--- src/rtl/vga_pkg.sv ---
// Shared VGA timing types and the default 640x480@60 timing set.
package vga_pkg;

  localparam int unsigned COORD_W     = 10;
  localparam int unsigned FRAME_CNT_W = 16;
  localparam int unsigned MAX_TOTAL   = 1 << COORD_W;

  typedef struct packed {
    logic [COORD_W-1:0] h_active;
    logic [COORD_W-1:0] h_fp;
    logic [COORD_W-1:0] h_sync;
    logic [COORD_W-1:0] h_bp;
    logic [COORD_W-1:0] v_active;
    logic [COORD_W-1:0] v_fp;
    logic [COORD_W-1:0] v_sync;
    logic [COORD_W-1:0] v_bp;
  } vga_timing_t;

  localparam vga_timing_t VGA_640X480_60 = '{
    h_active: COORD_W'(640),
    h_fp:     COORD_W'(16),
    h_sync:   COORD_W'(96),
    h_bp:     COORD_W'(48),
    v_active: COORD_W'(480),
    v_fp:     COORD_W'(10),
    v_sync:   COORD_W'(2),
    v_bp:     COORD_W'(33)
  };

endpackage

--- src/rtl/vga_pix_tick.sv ---
// Pixel-enable strobe generator: one-cycle pix_tick every DIV_RATIO clk_in cycles.
module vga_pix_tick #(
  parameter int unsigned DIV_RATIO = 2
) (
  input  logic clk_in,
  input  logic reset,
  output logic pix_tick
);

  localparam int unsigned     DIV_W    = (DIV_RATIO > 1) ? $clog2(DIV_RATIO) : 1;
  localparam logic [DIV_W-1:0] DIV_LAST = DIV_W'(DIV_RATIO - 1);

  if (DIV_RATIO == 0) begin : g_div_ratio_chk
    $error("vga_pix_tick: DIV_RATIO must be at least 1");
  end

  logic [DIV_W-1:0] div_cnt_q, div_cnt_d;
  logic             pix_tick_q, pix_tick_d;

  // The strobe is registered so it is high in the cycle where div_cnt sits at its last value.
  always_comb begin
    div_cnt_d  = (div_cnt_q == DIV_LAST) ? '0 : div_cnt_q + 1'b1;
    pix_tick_d = (div_cnt_d == DIV_LAST);
  end

  always_ff @(posedge clk_in) begin
    if (reset) begin
      div_cnt_q  <= '0;
      pix_tick_q <= 1'b0;
    end else begin
      div_cnt_q  <= div_cnt_d;
      pix_tick_q <= pix_tick_d;
    end
  end

  assign pix_tick = pix_tick_q;

endmodule

--- src/rtl/vga_timing_ctrl.sv ---
// VGA raster sequencer: h/v counters and sync/active decode, all qualified by pix_tick.
// Optional frame counter output enabled by defining VGA_FRAME_COUNT_EN.
module vga_timing_ctrl
  import vga_pkg::*;
#(
  parameter int unsigned DIV_RATIO = 2,
  parameter int unsigned H_ACTIVE  = 32'(VGA_640X480_60.h_active),
  parameter int unsigned H_FP      = 32'(VGA_640X480_60.h_fp),
  parameter int unsigned H_SYNC    = 32'(VGA_640X480_60.h_sync),
  parameter int unsigned H_BP      = 32'(VGA_640X480_60.h_bp),
  parameter int unsigned V_ACTIVE  = 32'(VGA_640X480_60.v_active),
  parameter int unsigned V_FP      = 32'(VGA_640X480_60.v_fp),
  parameter int unsigned V_SYNC    = 32'(VGA_640X480_60.v_sync),
  parameter int unsigned V_BP      = 32'(VGA_640X480_60.v_bp)
) (
  input  logic               clk_in,
  input  logic               reset,
  output logic               pix_tick,
  output logic               hsync,
  output logic               vsync,
  output logic               video_on,
  output logic [COORD_W-1:0] pixel_x,
  output logic [COORD_W-1:0] pixel_y,
  output logic               frame_start
`ifdef VGA_FRAME_COUNT_EN
  ,
  output logic [FRAME_CNT_W-1:0] frame_count
`endif
);

  localparam int unsigned H_TOTAL = H_ACTIVE + H_FP + H_SYNC + H_BP;
  localparam int unsigned V_TOTAL = V_ACTIVE + V_FP + V_SYNC + V_BP;
  localparam int unsigned CMP_W   = COORD_W + 1;

  localparam logic [COORD_W-1:0] H_LAST = COORD_W'(H_TOTAL - 1);
  localparam logic [COORD_W-1:0] V_LAST = COORD_W'(V_TOTAL - 1);

  // One extra bit so a sync window ending exactly at 2^COORD_W still compares correctly.
  localparam logic [CMP_W-1:0] H_VIS_END = CMP_W'(H_ACTIVE);
  localparam logic [CMP_W-1:0] HS_START  = CMP_W'(H_ACTIVE + H_FP);
  localparam logic [CMP_W-1:0] HS_END    = CMP_W'(H_ACTIVE + H_FP + H_SYNC);
  localparam logic [CMP_W-1:0] V_VIS_END = CMP_W'(V_ACTIVE);
  localparam logic [CMP_W-1:0] VS_START  = CMP_W'(V_ACTIVE + V_FP);
  localparam logic [CMP_W-1:0] VS_END    = CMP_W'(V_ACTIVE + V_FP + V_SYNC);

  if (H_TOTAL > MAX_TOTAL) begin : g_h_total_chk
    $error("vga_timing_ctrl: H_TOTAL exceeds counter range");
  end
  if (V_TOTAL > MAX_TOTAL) begin : g_v_total_chk
    $error("vga_timing_ctrl: V_TOTAL exceeds counter range");
  end

  vga_pix_tick #(
    .DIV_RATIO (DIV_RATIO)
  ) u_pix_tick (
    .clk_in   (clk_in),
    .reset    (reset),
    .pix_tick (pix_tick)
  );

  logic [COORD_W-1:0] h_count_q, h_count_d;
  logic [COORD_W-1:0] v_count_q, v_count_d;
  logic               hsync_q, hsync_d;
  logic               vsync_q, vsync_d;
  logic               video_on_q, video_on_d;
  logic               frame_start_q, frame_start_d;
  logic               wrap_c;
  logic [CMP_W-1:0]   h_cmp_c, v_cmp_c;

`ifdef VGA_FRAME_COUNT_EN
  logic [FRAME_CNT_W-1:0] frame_count_q, frame_count_d;
`endif

  // Next raster position, then decode outputs from it so they describe the new position.
  always_comb begin
    h_count_d = h_count_q;
    v_count_d = v_count_q;
    wrap_c    = 1'b0;

    if (pix_tick) begin
      if (h_count_q == H_LAST) begin
        h_count_d = '0;
        if (v_count_q == V_LAST) begin
          v_count_d = '0;
          wrap_c    = 1'b1;
        end else begin
          v_count_d = v_count_q + 1'b1;
        end
      end else begin
        h_count_d = h_count_q + 1'b1;
      end
    end

    h_cmp_c       = {1'b0, h_count_d};
    v_cmp_c       = {1'b0, v_count_d};
    hsync_d       = !((h_cmp_c >= HS_START) && (h_cmp_c < HS_END));
    vsync_d       = !((v_cmp_c >= VS_START) && (v_cmp_c < VS_END));
    video_on_d    = (h_cmp_c < H_VIS_END) && (v_cmp_c < V_VIS_END);
    frame_start_d = wrap_c;
  end

`ifdef VGA_FRAME_COUNT_EN
  always_comb begin
    frame_count_d = frame_count_q;
    if (wrap_c) begin
      frame_count_d = frame_count_q + 1'b1;
    end
  end
`endif

  always_ff @(posedge clk_in) begin
    if (reset) begin
      h_count_q     <= '0;
      v_count_q     <= '0;
      hsync_q       <= 1'b1;
      vsync_q       <= 1'b1;
      video_on_q    <= 1'b0;
      frame_start_q <= 1'b0;
`ifdef VGA_FRAME_COUNT_EN
      frame_count_q <= '0;
`endif
    end else begin
      h_count_q     <= h_count_d;
      v_count_q     <= v_count_d;
      hsync_q       <= hsync_d;
      vsync_q       <= vsync_d;
      video_on_q    <= video_on_d;
      frame_start_q <= frame_start_d;
`ifdef VGA_FRAME_COUNT_EN
      frame_count_q <= frame_count_d;
`endif
    end
  end

  assign hsync       = hsync_q;
  assign vsync       = vsync_q;
  assign video_on    = video_on_q;
  assign pixel_x     = h_count_q;
  assign pixel_y     = v_count_q;
  assign frame_start = frame_start_q;
`ifdef VGA_FRAME_COUNT_EN
  assign frame_count = frame_count_q;
`endif

endmodule
--- config.mk ---
export PLATFORM = ihp-sg13g2
export DESIGN_NAME = vga_timing_ctrl
export DESIGN_NICKNAME = d
export VERILOG_FILES = /design/src/rtl/vga_pkg.sv /design/src/rtl/vga_pix_tick.sv /design/src/rtl/vga_timing_ctrl.sv
export SDC_FILE = /design/constraint.sdc
export NUM_CORES = 1
export LEC_CHECK = 0
export BUFFER_PORTS_ARGS = -buffer_cell sg13g2_buf_2
export CORE_MARGIN = 25
export CORE_UTILIZATION = 40
export DETAILED_ROUTE_END_ITERATION = 16
export SETUP_SLACK_MARGIN = 0.2
export SLEW_MARGIN = 20
export SYNTH_ARGS = -nofsm -noshare
export SYNTH_HDL_FRONTEND = slang
export SYNTH_SLANG_ARGS = --single-unit
--- constraint.sdc ---
create_clock -name clk_in -period 1.7 [get_ports clk_in]
set_input_delay 0.085 -clock clk_in [delete_from_list [all_inputs] [get_ports clk_in]]
set_output_delay 0.085 -clock clk_in [all_outputs]
set_load 0.02 [all_outputs]
# Word-level counts from Yosys, hierarchy flattened
# Cells that the tools add are included.
[totals] register_bits=25 output_inout_bits=25
[classes] add_sub_neg=3 order_cmp=6 eq_ne=2 mux=6 n_bitwise=2 reduce_logical=7
[op_table] operator="$mux 10" n=5
[op_table] operator="$add 10x1->10 const B" n=2
[op_table] operator="$eq 10x10->1 const B" n=2
[op_table] operator="$lt 10x10->1 const B" n=2
[op_table] operator="$lt 10x9->1 const B" n=2
[op_table] operator="$ge 10x10->1 const B" n=1
[op_table] operator="$ge 10x9->1 const B" n=1
[op_table] operator="$logic_and 1x1->1" n=3
[op_table] operator="$reduce_or 3->1" n=1
[op_table] operator="$logic_not 1->1" n=2
[op_table] operator="$not 1->1" n=2
[op_table] operator="$reduce_or 2->1" n=1
[op_table] operator="$add 1x1->1 const B" n=1
[op_table] operator="$mux 1" n=1

# Logic depth before layout (Yosys ltp)
[logic_depth] depth_word=7 mapped_depth=7

# Hierarchy
# A second synthesis with hierarchy kept.
[unflattened] hier_cells=148 area_unflattened_um2=2471.2
[by_module_without_submodules] module="vga_timing_ctrl" n_inst=1 cells_each=145 area_per_inst_um2=2404.1 seq_area_each_um2=1175.7
[by_module_without_submodules] module="vga_pix_tick" n_inst=1 cells_each=3 area_per_inst_um2=67.1 seq_area_each_um2=49.0

# Worst setup path after synthesis
# No wires, ideal clock.
[synth_path] kind="reg-to-reg" start="register u_pix_tick.pix_tick_q, in the netlist u_pix_tick.pix_tick" end="register video_on_q, in the netlist video_on" setup_time_ns=0.120 arrival_time_ns=1.151 t_required_ns=1.580 setup_slack_ns=0.429 path_stages_with_launch=8 n_path_buf=2 cell_sequence="dfrbpq_1 and4_1 buf_2 and4_2 buf_8 nand3_1 o21ai_1 and4_1"
[synth_via] elab_chain_cells=3 elab_cells_between_ends=5
[synth_lines] element="start: declaration" line_no="vga_pix_tick.sv:18" rtl="logic pix_tick_q, pix_tick_d;"
[synth_lines] element="start signal: assignment" line_no="vga_pix_tick.sv:32" rtl="pix_tick_q <= pix_tick_d;"
[synth_lines] element="$mux 10" line_no="vga_timing_ctrl.sv:80" rtl="if (pix_tick) begin"
[synth_lines] element="$lt 10x10->1 / $lt 10x9->1 (equally long branches)" line_no="vga_timing_ctrl.sv:98" rtl="video_on_d = (h_cmp_c < H_VIS_END) && (v_cmp_c < V_VIS_END);"
[synth_lines] element="$logic_and 1x1->1 *" line_no="vga_timing_ctrl.sv:98"
[synth_lines] element="end signal: assignment" line_no="vga_timing_ctrl.sv:127" rtl="video_on_q <= video_on_d;"
[synth_lines] element="end: declaration" line_no="vga_timing_ctrl.sv:65" rtl="logic video_on_q, video_on_d;"
# Every way passes the cells marked *; elsewhere a longest branch is shown, timed or not.
# A chain may end at the register's enable or synchronous reset.

# Worst setup path in the final report
[layout_path] start="register h_count_q[0], in the netlist pixel_x[0]" end="register video_on_q, in the netlist video_on"
[layout_via] elab_chain_cells=5 elab_cells_between_ends=9
[layout_lines] element="start: declaration" line_no="vga_timing_ctrl.sv:61" rtl="logic [COORD_W-1:0] h_count_q, h_count_d;"
[layout_lines] element="start signal: assignment" line_no="vga_timing_ctrl.sv:123" rtl="h_count_q <= h_count_d;"
[layout_lines] element="$add 10x1->10 / $eq 10x10->1 (equally long branches)" line_no="vga_timing_ctrl.sv:90, vga_timing_ctrl.sv:81"
[layout_lines] element="$mux 10" line_no="vga_timing_ctrl.sv:81" rtl="if (h_count_q == H_LAST) begin"
[layout_lines] element="$mux 10" line_no="vga_timing_ctrl.sv:80"
[layout_lines] element="$lt 10x10->1 / $lt 10x9->1 (equally long branches)" line_no="vga_timing_ctrl.sv:98"
[layout_lines] element="$logic_and 1x1->1 *" line_no="vga_timing_ctrl.sv:98"
# Marks and branches as above.

==> metrics.txt <==
most frequent cells in the layout buf_2, tiehi, dfrbpq_1; # H-tree levels 2; final WL 4507 µm; post-route ant nets 0; Fillers 327; Final min period 1.351 ns; status complete, no violations; first-pass iteration count of the detailed router 4; CTS tree built; Starting Density 43.23%; RSZ-0062 raised after global routing no; Multi-input gate area 1054 µm²; max-fanout violation count 0; final setup TNS 0 ns; proportion of layout cells with a drive suffix above 1 17.73%; CP required 1.77 ns; clk slew on worst S/H paths 0.04 ns; Tapcell Cnt 0; Netlist Area Pre-Place 2370 µm²; postcts setup bufs 0; min-delay worst type primary input to flip-flop; crit start category flip-flop; Fmax achieved 740.2 MHz; Main synth FF type dfrbpq_1; Clock Tree Buf Depth 2; hold_ws 0.1410 ns; max-slew violation count 0; leading cell type in the layout, fill and taps excluded buf_2; # diodes 0; crit path DAT 1.43 ns; Hold Vio Cnt, Final 0; P per Cell Area 372.5 nW/µm²; Critical Path End Type flip-flop; Area after DPL 2769 µm²; drt drc 0; area grow syn2layout 20.83%; I/O pin count 27; Vias/cell 5.468; Setup CP Type flip-flop to flip-flop; vias in the first global route 1131; Final nets 204; Remaining Overflow, GRT 0; die area 16120 µm²; # hold bufs at CTS 0; Site Rows 19; initial antenna violation count 0; register area 1227 µm²; number of max-cap violations 0; CTS Buf Count 5; Clock Skews 0.007717 ns; Worst-Skew Late Latency 0.20 ns; Avg Inst Size Synth 16.46 µm²; Worst IR Drop VDD 0.006431 V; # setup viols final 0; Root Buffer buf_4; HPWL Detailed 3593 µm; crit-path max FO 7; die height 127.0 µm; Port-buffer cells 26; Die X 127.0 µm; #FFs+latches synth 25; vias 1110; post-route insts no fill 203; Rel. slew slack 85.86%; Synthesis Warnings 1; Leak 172.4 nW; violation count after the first detailed-route iteration 70; Syn Inst Count 144; Distinct cells, synth 28; global-route wire length before repair 7300 µm; sequential area share after synthesis 51.68%; Post-Layout Inst Area 2863 µm²; Slew @ Worst Pin 0.3546 ns; placed cells 195; largest net degree at the start of global routing 9; core area 5481 µm²; fin crit share 79.47%; RD Place Congestion 0.4967; WL per Instance 22.20 µm; gr usage total 4.064%; clock sinks 25; PostCTS Resize Cnt 0
[worst max-delay path, cell delays in order (launching register included)]
cell and delay (ns):
dfrbpq_1 0.24, and4_2 0.24, and4_2 0.24, buf_2 0.13
nand3_1 0.10, o21ai_1 0.11, and4_1 0.18
[path summary, 6_finish.rpt]
kind	start	endpoint	depth (start not counted)	slack (ns)
max	pixel_x[0]$_SDFF_PP0_	video_on$_SDFF_PP0_	6	0.35
min	reset	pixel_y[1]$_SDFF_PP0_	3	0.14
max reg2reg	pixel_x[0]$_SDFF_PP0_	video_on$_SDFF_PP0_	6	0.35
min reg2reg	u_pix_tick.pix_tick$_SDFF_PP0_	u_pix_tick.pix_tick$_SDFF_PP0_	1	0.31
[kinds of logic after synthesis]
family | count (synthesis) | share of synthesized area (%)
and+or+nand+nor | 76 | 29.40
DFF | 25 | 51.68
AOI/OAI and AO/OA | 19 | 7.504
xor gates and xnor gates | 11 | 6.738
buffers and inverters | 11 | 3.599
muxes | 1 | 0.7657
other | 1 | 0.3063
[where the power goes]
| part | switching [W] | internal [W] |
|---|---|---|
| Sequential | 0.00000506 | 0.000793 |
| Clock | 0.000126 | 0.000114 |
| Combinational | 0.0000195 | 0.00000859 |
| Total | 0.000150 | 0.000916 |
[flip-flops by register name (all words and copies together) (netlist names)]
register and flops:
frame_start 1, hsync 1, pixel_x 10, pixel_y 10, u_pix_tick.pix_tick 1, video_on 1, vsync 1
[cell type report]
type | instances | share of cell area [%]
Sequential cell | 25 | 42.84
Inverter | 7 | 1.331
Clock inverter | 3 | 0.5703
Multi-Input combinational cell | 107 | 36.82
Timing Repair Buffer | 31 | 9.569
Clock buffer | 5 | 2.535
Tie cell | 25 | 6.337
[cell usage after synthesis (2+ instances only)]
cell type / number / area [µm²]
xor2_1: 7 / 101.6
nand4_1: 7 / 76.20
nor3_1: 9 / 81.65
a21oi_1: 12 / 108.9
inv_1: 7 / 38.10
dfrbpq_1: 25 / 1225
nand2b_1: 3 / 27.22
nand3_1: 5 / 45.36
nand2_1: 11 / 79.83
or3_1: 2 / 25.40
xnor2_1: 4 / 58.06
and4_1: 2 / 29.03
o21ai_1: 6 / 54.43
and2_1: 7 / 63.50
buf_1: 2 / 14.52
nor2_1: 20 / 145.2
nor2b_1: 3 / 27.22
nand3b_1: 2 / 25.40
[routing by layer]
| layer | vias to the layer above | track usage, % | routed length, µm |
|---|---|---|---|
| Metal2 | 493 | 10.71 | 2617 |
| Metal1 | 606 | - | - |
| Metal3 | 11 | 5.999 | 1830 |
| Metal5 | - | 0 | 0 |
| Metal4 | 0 | 0.1161 | 58 |
[through the flow]
| stage | utilization [%] | setup WS (ns) | total power, W |
|---|---|---|---|
| floorplan | - | 0.4290 | 0.0008253 |
| global placement | 50.51 | 0.3702 | 0.0008357 |
| detailed placement | 50.51 | 0.2981 | 0.0008367 |
| CTS | 52.14 | 0.2835 | 0.001077 |
| global route | 52.23 | 0.2367 | 0.001106 |
| finish | 52.23 | 0.3490 | 0.001067 |
No activity file was read; power rests on OpenSTA's default activity.
